**config.mk**
```make
export PLATFORM = ihp-sg13g2
export DESIGN_NAME = mac_operand_streamer
export DESIGN_NICKNAME = d
export VERILOG_FILES = /design/src/rtl/mac_stream_pkg.sv /design/src/rtl/stream_fifo2.sv /design/src/rtl/mac_operand_streamer.sv
export SDC_FILE = /design/constraint.sdc
export NUM_CORES = 1
export LEC_CHECK = 0
export ABC_AREA = 1
export BUFFER_PORTS_ARGS = -buffer_cell sg13g2_buf_2
export CORE_ASPECT_RATIO = 1.2
export CORE_MARGIN = 24
export CORE_UTILIZATION = 45
export CTS_BUF_LIST = sg13g2_buf_4
export CTS_CLUSTER_SIZE = 6
export DETAILED_ROUTE_END_ITERATION = 8
export GPL_ROUTABILITY_DRIVEN = 1
export PLACE_DENSITY = 0.76
export SYNTH_ARGS = -nofsm -noshare
export SYNTH_HDL_FRONTEND = slang
export SYNTH_HIERARCHICAL = 1
export SYNTH_SLANG_ARGS = --single-unit
export TNS_END_PERCENT = 10
```
**constraint.sdc**
```tcl
create_clock -name ACLK -period 1.7 [get_ports ACLK]
set_input_delay 0.425 -clock ACLK [delete_from_list [all_inputs] [get_ports ACLK]]
set_output_delay 0.425 -clock ACLK [all_outputs]
set_load 0.005 [all_outputs]
```
**src/rtl/mac_stream_pkg.sv**
```systemverilog
// Shared types for the MAC operand streamer: beat payload layout, FSM states
// and the credit arithmetic used to keep the 2-entry output FIFO from overflowing.
package mac_stream_pkg;

    localparam int DATA_W = 8;

    typedef struct packed {
        logic signed [DATA_W-1:0] inp;
        logic signed [DATA_W-1:0] weight;
    } input_data_t;

    typedef enum logic [1:0] {
        IDLE   = 2'd0,
        BIAS   = 2'd1,
        STREAM = 2'd2,
        DRAIN  = 2'd3
    } streamer_state_t;

    localparam logic TUSER_BIAS = 1'b1;

    // Slots the FIFO will hold next cycle if nothing new is issued now.
    function automatic logic [2:0] credit_used(input logic [1:0] count,
                                               input logic       inflight,
                                               input logic       pop);
        return {1'b0, count} + {2'b00, inflight} - {2'b00, pop};
    endfunction

endpackage

```
**src/rtl/stream_fifo2.sv**
```systemverilog
// Two-entry beat FIFO; the head entry register drives the outputs directly.
// A push is accepted while full only when a pop happens in the same cycle.
module stream_fifo2 #(
    parameter int W = 16
) (
    input  logic         i_clk,
    input  logic         i_rst,
    input  logic         i_push,
    input  logic [W-1:0] i_data,
    input  logic         i_last,
    input  logic         i_user,
    input  logic         i_pop,
    output logic [W-1:0] o_data,
    output logic         o_last,
    output logic         o_user,
    output logic [1:0]   o_count,
    output logic         o_empty,
    output logic         o_full
);

    logic [W-1:0] r_head_data;
    logic [W-1:0] r_tail_data;
    logic         r_head_last;
    logic         r_tail_last;
    logic         r_head_user;
    logic         r_tail_user;
    logic [1:0]   r_count;

    logic w_pop;
    logic w_push;

    assign w_pop  = i_pop && (r_count != 2'd0);
    assign w_push = i_push && ((r_count != 2'd2) || w_pop);

    always_ff @(posedge i_clk or posedge i_rst) begin
        if (i_rst) begin
            r_head_data <= '0;
            r_tail_data <= '0;
            r_head_last <= 1'b0;
            r_tail_last <= 1'b0;
            r_head_user <= 1'b0;
            r_tail_user <= 1'b0;
            r_count     <= 2'd0;
        end else begin
            case ({w_push, w_pop})
                2'b10: begin
                    if (r_count == 2'd0) begin
                        r_head_data <= i_data;
                        r_head_last <= i_last;
                        r_head_user <= i_user;
                    end else begin
                        r_tail_data <= i_data;
                        r_tail_last <= i_last;
                        r_tail_user <= i_user;
                    end
                    r_count <= r_count + 2'd1;
                end
                2'b01: begin
                    r_head_data <= r_tail_data;
                    r_head_last <= r_tail_last;
                    r_head_user <= r_tail_user;
                    r_count     <= r_count - 2'd1;
                end
                2'b11: begin
                    // With one entry the new beat goes straight to the head.
                    if (r_count == 2'd1) begin
                        r_head_data <= i_data;
                        r_head_last <= i_last;
                        r_head_user <= i_user;
                    end else begin
                        r_head_data <= r_tail_data;
                        r_head_last <= r_tail_last;
                        r_head_user <= r_tail_user;
                        r_tail_data <= i_data;
                        r_tail_last <= i_last;
                        r_tail_user <= i_user;
                    end
                end
                default: ;
            endcase
        end
    end

    assign o_data  = r_head_data;
    assign o_last  = r_head_last;
    assign o_user  = r_head_user;
    assign o_count = r_count;
    assign o_empty = (r_count == 2'd0);
    assign o_full  = (r_count == 2'd2);

endmodule

```
**src/rtl/mac_operand_streamer.sv**
```systemverilog
// Turns one layer-controller command into a bias beat followed by LEN packed
// {input, weight} beats on an AXI-Stream master, reading both operand memories.
//
// Stream handshake: a beat transfers on MI_AXIS_TVALID && MI_AXIS_TREADY;
// TVALID comes from FIFO occupancy only, and the FIFO head register holds
// TDATA/TLAST/TUSER steady while TVALID && !TREADY.
module mac_operand_streamer
    import mac_stream_pkg::*;
#(
    parameter int C_DATA_WIDTH = 8,
    parameter int C_ADDR_WIDTH = 12,
    parameter int C_LEN_WIDTH  = 12
) (
    input  logic                      ACLK,
    input  logic                      ARESET,
    input  logic                      CMD_VALID,
    output logic                      CMD_READY,
    input  logic [2*C_DATA_WIDTH-1:0] CMD_BIAS,
    input  logic [C_ADDR_WIDTH-1:0]   CMD_W_BASE,
    input  logic [C_ADDR_WIDTH-1:0]   CMD_I_BASE,
    input  logic [C_LEN_WIDTH-1:0]    CMD_LEN,
    output logic                      W_RD_EN,
    output logic [C_ADDR_WIDTH-1:0]   W_RD_ADDR,
    input  logic [C_DATA_WIDTH-1:0]   W_RD_DATA,
    output logic                      I_RD_EN,
    output logic [C_ADDR_WIDTH-1:0]   I_RD_ADDR,
    input  logic [C_DATA_WIDTH-1:0]   I_RD_DATA,
    output logic                      MI_AXIS_TVALID,
    input  logic                      MI_AXIS_TREADY,
    output logic [2*C_DATA_WIDTH-1:0] MI_AXIS_TDATA,
    output logic                      MI_AXIS_TLAST,
    output logic                      MI_AXIS_TUSER,
    output logic [7:0]                MI_AXIS_TID,
    output logic                      BUSY,
    output logic                      DONE,
    output streamer_state_t           DBG_STATE
);

    localparam int TW = 2 * C_DATA_WIDTH;
    localparam logic [C_LEN_WIDTH-1:0] LEN_ONE = {{(C_LEN_WIDTH-1){1'b0}}, 1'b1};

    streamer_state_t             r_state;
    logic                        r_cmd_ready;
    logic [C_ADDR_WIDTH-1:0]     r_w_base;
    logic [C_ADDR_WIDTH-1:0]     r_i_base;
    logic [C_LEN_WIDTH-1:0]      r_len;
    logic [C_LEN_WIDTH-1:0]      r_k;
    logic                        r_inflight;
    logic                        r_inflight_last;

    logic                        w_accept;
    logic                        w_tvalid;
    logic                        w_pop;
    logic                        w_final;
    logic                        w_issue;
    logic                        w_last_rd;
    logic [C_LEN_WIDTH-1:0]      w_k_next;
    logic [C_ADDR_WIDTH-1:0]     w_k_addr;
    logic                        w_push;
    logic [TW-1:0]               w_push_data;
    logic                        w_push_last;
    logic                        w_push_user;
    logic [TW-1:0]               w_fifo_data;
    logic                        w_fifo_last;
    logic                        w_fifo_user;
    logic [1:0]                  w_fifo_count;
    logic                        w_fifo_empty;
    logic                        w_fifo_full;

    assign w_accept  = CMD_VALID && r_cmd_ready;
    assign w_tvalid  = !w_fifo_empty;
    assign w_pop     = w_tvalid && MI_AXIS_TREADY;
    assign w_final   = w_pop && w_fifo_last;
    assign w_k_next  = r_k + LEN_ONE;
    assign w_last_rd = (w_k_next == r_len);
    assign w_k_addr  = C_ADDR_WIDTH'(r_k);

    // Reads start in BIAS so pair 0 lands right behind the bias beat; the
    // credit test counts the read whose data arrives this cycle as occupied.
    assign w_issue = ((r_state == BIAS) || (r_state == STREAM))
                     && (r_k < r_len)
                     && (credit_used(w_fifo_count, r_inflight, w_pop) < 3'd2)
                     && !(w_fifo_full && !w_pop);

    // Bias is pushed at accept; memory data is pushed one cycle after its read.
    assign w_push      = w_accept || r_inflight;
    assign w_push_data = w_accept ? CMD_BIAS : {I_RD_DATA, W_RD_DATA};
    assign w_push_last = w_accept ? (CMD_LEN == '0) : r_inflight_last;
    assign w_push_user = w_accept ? TUSER_BIAS : 1'b0;

    stream_fifo2 #(
        .W(TW)
    ) u_fifo (
        .i_clk   (ACLK),
        .i_rst   (ARESET),
        .i_push  (w_push),
        .i_data  (w_push_data),
        .i_last  (w_push_last),
        .i_user  (w_push_user),
        .i_pop   (w_pop),
        .o_data  (w_fifo_data),
        .o_last  (w_fifo_last),
        .o_user  (w_fifo_user),
        .o_count (w_fifo_count),
        .o_empty (w_fifo_empty),
        .o_full  (w_fifo_full)
    );

    always_ff @(posedge ACLK or posedge ARESET) begin
        if (ARESET) begin
            r_state         <= IDLE;
            r_cmd_ready     <= 1'b0;
            r_w_base        <= '0;
            r_i_base        <= '0;
            r_len           <= '0;
            r_k             <= '0;
            r_inflight      <= 1'b0;
            r_inflight_last <= 1'b0;
        end else begin
            r_inflight      <= w_issue;
            r_inflight_last <= w_issue && w_last_rd;
            if (w_issue) begin
                r_k <= w_k_next;
            end
            case (r_state)
                IDLE: begin
                    if (w_accept) begin
                        r_w_base    <= CMD_W_BASE;
                        r_i_base    <= CMD_I_BASE;
                        r_len       <= CMD_LEN;
                        r_k         <= '0;
                        r_cmd_ready <= 1'b0;
                        r_state     <= BIAS;
                    end else begin
                        r_cmd_ready <= 1'b1;
                    end
                end
                BIAS: begin
                    // An empty command can finish on its only beat right here.
                    if (w_final) begin
                        r_cmd_ready <= 1'b1;
                        r_state     <= IDLE;
                    end else if ((r_len == '0) || (w_issue && w_last_rd)) begin
                        r_state <= DRAIN;
                    end else begin
                        r_state <= STREAM;
                    end
                end
                STREAM: begin
                    if (w_issue && w_last_rd) begin
                        r_state <= DRAIN;
                    end
                end
                DRAIN: begin
                    if (w_final) begin
                        r_cmd_ready <= 1'b1;
                        r_state     <= IDLE;
                    end
                end
                default: r_state <= IDLE;
            endcase
        end
    end

    assign CMD_READY      = r_cmd_ready;
    assign W_RD_EN        = w_issue;
    assign I_RD_EN        = w_issue;
    assign W_RD_ADDR      = r_w_base + w_k_addr;
    assign I_RD_ADDR      = r_i_base + w_k_addr;
    assign MI_AXIS_TVALID = w_tvalid;
    assign MI_AXIS_TDATA  = w_fifo_data;
    assign MI_AXIS_TLAST  = w_fifo_last;
    assign MI_AXIS_TUSER  = w_fifo_user;
    assign MI_AXIS_TID    = 8'h00;
    assign BUSY           = (r_state != IDLE);
    assign DONE           = w_final;
    assign DBG_STATE      = r_state;

endmodule

```
==> results of run 1 <==
==> critical path: cells and delay by family (launching register included) <==
| family | cells | cell delay, ps |
|---|---|---|
| compound gates | 2 | 150 |
| flops | 1 | 220 |
| buf+inv | 10 | 670 |
| simple gates | 5 | 380 |
==> report_power, final <==
part           total, µW  switching, µW  internal [µW]
sequential          3560            147           3410
combinational       1330            723            608
clock                860            485            374
==> worst max-delay path by stage <==
stage / from / to
final: r_k[1]$_DFF_PP0_ / I_RD_ADDR[5]
after global routing: r_k[1]$_DFF_PP0_ / W_RD_ADDR[10]
after CTS: r_k[1]$_DFF_PP0_ / W_RD_ADDR[11]
after detailed placement: CMD_VALID / r_len[1]$_DFFE_PP0P_
after global placement: r_k[1]$_DFF_PP0_ / I_RD_ADDR[11]
after floorplan: MI_AXIS_TREADY / W_RD_EN
==> metal layers <==
metal   wire, µm  track usage, %  vias to the layer above  share of wire, %
Metal1         -               -                     2896                 -
Metal2     12300            19.4                     2363                54
Metal3      9820            11.5                      115                43
Metal4       716           0.146                        3               3.1
Metal5        18               0                        -             0.079
==> final cells by class <==
class                   instances  area (µm²)  area share (%)
repair buffers                275        2370            18.6
inverters                      67         399            3.14
tie cells                       8        58.1           0.457
clock inverters                 5        27.2           0.214
clock buffers                  17         247            1.94
multi-input cells             522        5150            40.5
flip-flops and latches         91        4470            35.1
==> flip-flops by register name, summed over array words and instances (netlist names), 2 cells and up <==
register / flops
r_len: 12
r_w_base: 12
u_fifo/o_data: 16
r_k: 12
DBG_STATE: 2
u_fifo/o_count: 2
u_fifo/r_tail_data: 16
r_i_base: 12
==> repair_timing <==
action / 4_1_cts / 5_1_grt
endpoints found under the setup margin: 23 / 33
pin swaps: 9 / 9
gates cloned: 0 / 0
resized for setup: 24 / 30
setup buffers: 41 / 3
==> cells by family (layout without fill, tap and decap cells) <==
kind of cell	Yosys count	in the layout	share of synthesized area, %
AO/OA/AOI/OAI	73	73	6.44
buffers and inverters	109	364	9.35
AND/OR/NAND/NOR	380	380	30.6
XOR/XNOR	31	31	4.30
other	1	8	0.0694
flip-flops	91	91	42.6
multiplexers	38	38	6.59
==> per-stage QoR <==
step	setup WS, ps	hold slack (ps)	util [%]	setup TNS, ps	power [µW]
after global placement	-31.0	275	52.9	-131	4890
final	-431	289	56.4	-5060	5750
after global routing	-560	263	56.4	-8660	6040
after detailed placement	-121	278	53.0	-1250	4940
after floorplan	35.4	264	-	0	4490
after CTS	-348	280	55.8	-4440	5790
==> cell usage after synthesis (6+ instances only) <==
| library cell | n |
|---|---|
| a21oi_1 | 40 |
| buf_1 | 20 |
| buf_4 | 6 |
| buf_8 | 10 |
| dfrbpq_1 | 91 |
| inv_1 | 65 |
| mux2_1 | 38 |
| nand2_1 | 168 |
| nand2_2 | 30 |
| nand2b_1 | 17 |
| nand3_1 | 64 |
| nor2_1 | 31 |
| nor2b_1 | 35 |
| nor3_1 | 8 |
| nor4_1 | 9 |
| o21ai_1 | 29 |
| xnor2_1 | 15 |
| xor2_1 | 16 |
==> out/metrics.cfg, run 1 <==
[hold_path]
hold-path-endpoint=u_fifo/r_tail_data[14]$_DFFE_PP0P_
min_from=u_fifo/r_tail_data[14]$_DFFE_PP0P_
hold_depth=2
hp-class=reg -> reg

[timing]
finalSetupViolCount=18
worst_slack_ps=-431
drv_slew=0
tightest_slew_ps=370
fin_crit_ps=2130
fmax_mhz=469
relSlewSlack_pct=85.2
hold_viol_final=0
clock_skew_ps=5.60
rsz0062_at_grt=true
drv_fanout=1
period_share_pct=125

[run]
cap_violations=0

[global_routing]
grt_max_degree=17
track_usage_pct=7.55
grt-ovfl-total=0
grt_pass1_wl_um=34900
antenna_found_initial=0
grt_pass1_vias=5434

[routing]
drt_iter0_drc=264
wl_per_cell_um=23.2
drc=0
dr.pass1.iters=5
vias=5377
wirelength_um=22900
ant_nets=0
viasPerCell=5.46

[setup_path]
crit_path_frequent_cell=buf_1
worstRegToRegCells=17
cp_slowest_cell=dfrbpq_2
worst_setup_path_end_kind=output port
cp_max_fo=4
reg2reg_slack_ps=-90
critical_path.startpoint_type=flop
max_stage_delay_ps=220
r2r-end=DBG_STATE[0]$_DFFE_PP0P_
critPathKind=reg -> out
crit_path_cell_trace=inv_4 -> nand2_2 -> a21oi_2 -> nand2_2 -> nand3_1 -> nand3_1 -> buf_1 -> buf_1 -> buf_1 -> buf_1 -> buf_1 -> buf_1 -> buf_1 -> buf_1 -> a21oi_1 -> nor2b_1 -> buf_2
worstPathArrival_ps=1710
worstReg2RegStart=r_k[3]$_DFF_PP0_
crit_required_ps=1270

[die]
dieArea_um2=40200
tap_cells=0
io_pins=130
fp.coreArea_um2=22500
die_w_um=187
rows=43
die_h_um=215
start_util_pct=46.4

[cts]
cts.reportedPaths.clkPinSlew_ps=50
cts.sinks=91
cts_inserted_buffers=17
holdBufCountCts=0
cts_tree=done
cts_root_buf=buf_4
clk_latency_ps=290
clk_path_buf_depth=2
h-tree-depth=4

[pwr]
ir_drop_v=0.00932
p_leak_uw=0.686
p_per_area_nw_per_um2=452

[placement]
gp_congestion=0.547
portBuffers=121
dp.cells=921
hpwl_um=17900
placed_cell_area_um2=11900

[logic_synthesis]
synthDistinctLibCells=31
synth_cells=723
synth_top_area_cell=dfrbpq_1
synth-seq-cells=91
yosysSeqAreaShare_pct=42.6
synth_warnings=4
synthTopCellsByArea=dfrbpq_1, nand2_1, mux2_1
avgSynthCellArea_um2=14.5
synth.cell_area_um2=10500
synth_top_cell_area_share_pct=42.6
ys.flop_type=dfrbpq_1

[cells_and_area]
post_route_cells_drive_above_1_share_pct=25.1
syn_to_final_growth_pct=21.6
layout_commonest_cell=nand2_1
final_cells=985
diodes=0
finalInstanceArea_um2=12700
mostFrequentLayoutCells=nand2_1, buf_2, buf_1, dfrbpq_1, nand3_1
nNetsFinal=1054
n_fill_cell=1271

[status]
status=complete, but fails checks
failed_checks=max-fanout violations, negative setup slack

(Power assumes the default switching activity.)
==> inputs of run 2 (changes only) <==
==> constraint.sdc (replaced) <==
create_clock -name ACLK -period 1.7 [get_ports ACLK]
set_input_delay 0.34 -clock ACLK [delete_from_list [all_inputs] [get_ports ACLK]]
set_output_delay 0.34 -clock ACLK [all_outputs]
set_load 0.005 [all_outputs]
==> run 2 against run 1 <==
  * The flow still finishes with violations (max-fanout violations, negative setup slack)
  * Via count is 6.8% lower
  * Cell area is 5.1% lower
  * Register-to-register slack better by 60 ps
  * Power is 0.71% lower
  * Critical path type unchanged
  * Largest power group unchanged
==> out/metrics.cfg, run 2 (synthesized netlist as in run 1, its figures left out) <==
[cells_and_area]
mostFrequentLayoutCells=nand2_1, buf_2, dfrbpq_1, buf_1, nand3_1
final_cells=918
post_route_cells_drive_above_1_share_pct=23.5
diodes=0
layout_commonest_cell=nand2_1
nNetsFinal=987
syn_to_final_growth_pct=15.5
n_fill_cell=1350
finalInstanceArea_um2=12100

[status]
status=complete, but fails checks
failed_checks=max-fanout violations, negative setup slack

[run]
cap_violations=0

[routing]
ant_nets=0
wl_per_cell_um=23.3
viasPerCell=5.46
wl_metal3_um=9310
drc=0
dr.pass1.iters=4
drt_iter0_drc=229
vias=5010
dr_wl_metal4_um=387
wirelength_metal2_um=11700
wirelength_um=21400

[die]
die_h_um=215
io_pins=130
die_w_um=187
dieArea_um2=40200
tap_cells=0
rows=43
fp.coreArea_um2=22500
start_util_pct=46.4

[timing]
rsz0062_at_grt=true
period_share_pct=116
fmax_mhz=508
finalSetupViolCount=17
tightest_slew_ps=351
drv_fanout=1
relSlewSlack_pct=86.0
drv_slew=0
hold_viol_final=0
clock_skew_ps=7.97
worst_slack_ps=-268
fin_crit_ps=1970

[placement]
gp_congestion=0.540
portBuffers=121
dp.cells=881
hpwl_um=17300
pre_cts_ws_ps=-33.5
placed_cell_area_um2=11600

[global_routing]
track_usage_pct=7.27
grt_max_degree=17
grt-ovfl-total=0
grt_pass1_vias=5164
grt_pass1_wl_um=33300
antenna_found_initial=0

[hold_path]
hold_depth=3
hold-path-endpoint=r_w_base[8]$_DFFE_PP0P_
min_from=CMD_W_BASE[8]
hp-class=in -> reg

[setup_path]
r2r-end=r_k[10]$_DFF_PP0_
max_stage_delay_ps=200
critPathTopFamily=simple AND/OR/NAND/NOR gates
cp_slowest_cell=dfrbpq_1
crit_buf_inv=2
worstReg2RegStart=r_k[3]$_DFF_PP0_
critical_path.startpoint_type=flop
worstPathArrival_ps=1630
crit_path_frequent_cell=nand3_1
crit_required_ps=1360
worstRegToRegCells=18
cp_max_fo=3
crit_path_cell_trace=nand2_2 -> inv_2 -> a21oi_2 -> nand2_2 -> nand3_1 -> nand3_1 -> nand3_1 -> nand2_1 -> nand3_1 -> nand2_2 -> nand3_1 -> nand2_1 -> nand2_1 -> nand2_1 -> nand2_2 -> buf_2
reg2reg_slack_ps=-30
critPathKind=reg -> out
worst_setup_path_end_kind=output port

[cts]
clk_path_buf_depth=2
cts_inserted_buffers=17
cts_root_buf=buf_4
cts.sinks=91
h-tree-depth=4
cts_tree=done
clk_latency_ps=300
cts.reportedPaths.clkPinSlew_ps=50

[pwr]
p_leak_uw=0.706
p_per_area_nw_per_um2=473
ir_drop_v=0.00906
finalPower_uw=5710

run 2: worst max path at each step:
stage          depth (start not counted)                           endpoint                    start
6_report                              16                      W_RD_ADDR[11]  r_w_base[0]$_DFFE_PP0P_
3_3_place_gp                          16                      I_RD_ADDR[11]         r_k[1]$_DFF_PP0_
4_1_cts                               14                      W_RD_ADDR[11]         r_k[3]$_DFF_PP0_
5_1_grt                               16                      W_RD_ADDR[11]         r_k[1]$_DFF_PP0_
3_5_place_dp                          16                      W_RD_ADDR[11]         r_k[1]$_DFF_PP0_
2_1_floorplan                         11  u_fifo/r_tail_data[0]$_DFFE_PP0P_                CMD_VALID
run 2: final cells by class:
cell class | instances | area (µm²) | area share (%)
clock inverter | 5 | 27.2 | 0.225
sequential | 91 | 4470 | 37.0
multi-input combinational | 522 | 5100 | 42.2
clock buffer | 17 | 247 | 2.04
inverter | 67 | 403 | 3.34
timing repair buffer | 208 | 1780 | 14.7
tie | 8 | 58.1 | 0.481
run 2: power breakdown:
part / internal [µW] / switching [µW] / total, µW
Sequential: 3410 / 149 / 3560
Clock: 374 / 481 / 856
Combinational: 591 / 702 / 1290
Total: 4380 / 1330 / 5710
run 2: per-layer routing:
layer	part of all wire [%]	global-route usage [%]	vias up
Metal5	0	0	-
Metal4	1.8	0	0
Metal3	44	11.2	77
Metal2	55	18.7	2163
Metal1	-	-	2770
run 2: through the flow:
step / hold slack [ps] / util, % / setup TNS (ps)
finish: 209 / 53.6 / -1990
global route: 175 / 53.6 / -6520
CTS: 193 / 53.3 / -2030
detailed placement: 278 / 51.3 / -78.2
global placement: 274 / 51.3 / 0
floorplan: 264 / - / 0
run 2: worst reg2reg max path: stages (launching register included):
cell and delay [ps]:
dfrbpq_1 200, buf_8 80, buf_2 110, xor2_1 150, nor2_1 50, nand2_1 40
nand2_1 50, nand2_1 30, nand2_1 50, nand2_1 40, nand2_1 50, nand2_1 40
nand2_1 60, nand2_2 50, nand2_2 70, buf_1 170, nor3_1 210, o21ai_1 90
a21oi_1 80
run 2: repair_timing:
action / in CTS / in global routing
endpoints found under the setup margin: 15 / 28
pin swaps: 4 / 8
resized for setup: 25 / 10
hold buffers: 0 / 0
setup buffers: 10 / 9
==> inputs of run 3 (changes only) <==
Settings changed: BUFFER_PORTS_ARGS -buffer_cell sg13g2_buf_2 to default, DONT_BUFFER_PORTS from default to 1, PLACE_DENSITY 0.76 to 0.7, REMOVE_ABC_BUFFERS from default to 1.
==> run 3 against run 2 <==
  * The flow still finishes with violations (max-fanout violations, negative setup slack)
  * Critical path depth decreased by 2
  * Utilization decreased by 4.3 points
  * First-iteration DRC count decreased by 5.2%
  * Non-clock buffer count decreased by 108
  * Clock-buffer cell count unchanged
  * Register-to-register slack about the same
  * Sequential share of layout area increased by 3.3 points
  * Highest routed layer unchanged
==> out/metrics.cfg, run 3 (synthesized netlist as in run 1, its figures left out) <==
[status]
status=complete, but fails checks
failed_checks=max-fanout violations, negative setup slack

[die]
rows=43
die_h_um=215
start_util_pct=46.4
die_w_um=187
tap_cells=0
fp.coreArea_um2=22500
io_pins=130
dieArea_um2=40200

[timing]
tns_ps=-1690
fmax_mhz=516
drv_fanout=1
relSlewSlack_pct=86.3
hold_viol_final=0
rsz0062_at_grt=true
clock_skew_ps=7.30
worst_slack_ps=-238
fin_crit_ps=1940
drv_slew=0
period_share_pct=114
tightest_slew_ps=343
finalSetupViolCount=12

[placement]
portBuffers=0
placed_cell_area_um2=10500
gp_congestion=0.532
dp.cells=759
hpwl_um=17000

[cells_and_area]
layout_commonest_cell=nand2_1
syn_to_final_growth_pct=6.25
mostFrequentLayoutCells=nand2_1, buf_1, dfrbpq_1, nand3_1, inv_1
finalInstanceArea_um2=11100
nNetsFinal=879
post_route_cells_drive_above_1_share_pct=14.1
diodes=0
final_cells=810

[setup_path]
critPathKind=reg -> out
r2r-end=DBG_STATE[0]$_DFFE_PP0P_
crit_required_ps=1360
worst_setup_path_end_kind=output port
crit_path_cell_trace=inv_4 -> nand2_2 -> a21oi_2 -> nand2_2 -> nand3_1 -> nand3_1 -> nand3_1 -> nand2_1 -> nand3_1 -> nand2_1 -> nand3_1 -> nand2_2 -> nand3_1 -> nand2_2
crit_path_frequent_cell=nand3_1
worstPathArrival_ps=1600
worstRegToRegCells=16
reg2reg_slack_ps=-30
critical_path.startpoint_type=flop
max_stage_delay_ps=230
cp_slowest_cell=dfrbpq_2
worstReg2RegStart=r_k[1]$_DFF_PP0_
cp_max_fo=4

[global_routing]
grt_pass1_wl_um=32200
antenna_found_initial=0
grt_max_degree=17
grt_pass1_vias=4801
track_usage_pct=7.03
grt-ovfl-total=0

[cts]
clk_latency_ps=290
cts.reportedPaths.clkPinSlew_ps=50
holdBufCountCts=0
cts_inserted_buffers=17
cts.sinks=91
clk_path_buf_depth=2
h-tree-depth=4
cts_root_buf=buf_4
cts_tree=done

[pwr]
p_leak_uw=0.759
ir_drop_v=0.0132
p_per_area_nw_per_um2=500

[routing]
ant_nets=0
drc=0
dr.pass1.iters=4
wl_per_cell_um=26.5
drt_iter0_drc=217
vias=4893
wirelength_um=21400
viasPerCell=6.04

[hold_path]
hold_depth=2
hold-path-endpoint=r_len[6]$_DFFE_PP0P_
hp-class=in -> reg
min_from=CMD_LEN[6]

[run]
cap_violations=0

run 3: worst max path at each step:
| stage | startpoint | end | slack, ps | depth (start not counted) |
|---|---|---|---|---|
| 6_report | r_k[1]$_DFF_PP0_ | I_RD_ADDR[11] | -240 | 14 |
| 5_1_grt | r_k[1]$_DFF_PP0_ | W_RD_ADDR[11] | -450 | 15 |
| 4_1_cts | r_k[0]$_DFF_PP0_ | W_RD_ADDR[11] | -220 | 15 |
| 3_5_place_dp | r_k[3]$_DFF_PP0_ | I_RD_ADDR[11] | -40 | 12 |
| 3_3_place_gp | r_k[3]$_DFF_PP0_ | I_RD_ADDR[11] | 30 | 12 |
| 2_1_floorplan | CMD_VALID | r_k[10]$_DFF_PP0_ | -1230 | 5 |
run 3: report_power, final:
| part | switching (µW) | internal, µW | total [µW] |
|---|---|---|---|
| logic | 645 | 454 | 1100 |
| registers | 186 | 3420 | 3600 |
| clock network | 482 | 374 | 857 |
| total | 1310 | 4240 | 5560 |
run 3: area by class of cell:
type / count / area, µm²
Multi-Input combinational cell: 522 / 5130
Timing Repair Buffer: 100 / 773
Clock buffer: 17 / 247
Sequential cell: 91 / 4470
Tie cell: 8 / 58.1
Clock inverter: 5 / 27.2
Fill cell: 1352 / 11400
Inverter: 67 / 399
run 3: critical path: cells and delay by family (launching register included):
family	cells	cell delay [ps]
buffers and inverters	1	40
AO/OA/AOI/OAI	1	70
flip-flops	1	230
AND/OR/NAND/NOR	12	970
run 3: stage by stage:
stage	hold WS, ps	setup slack (ps)	util (%)	total power [µW]
floorplan	264	-1230	-	4360
global placement	274	32.2	46.4	4680
detailed placement	278	-41.0	46.4	4750
CTS	125	-218	48.9	5600
global route	104	-453	49.3	5820
finish	145	-238	49.3	5560
run 3: per-layer routing:
layer,track usage [%],routed length [µm]
Metal2,18.3,11600
Metal3,10.7,9160
Metal4,0,628
Metal5,0,0
run 3: what timing repair did:
action | CTS | global route
pin swaps | 10 | 12
endpoints found under the setup margin | 17 | 24
setup buffers | 23 | 6
resized for setup | 35 | 15
gates cloned | 0 | 0
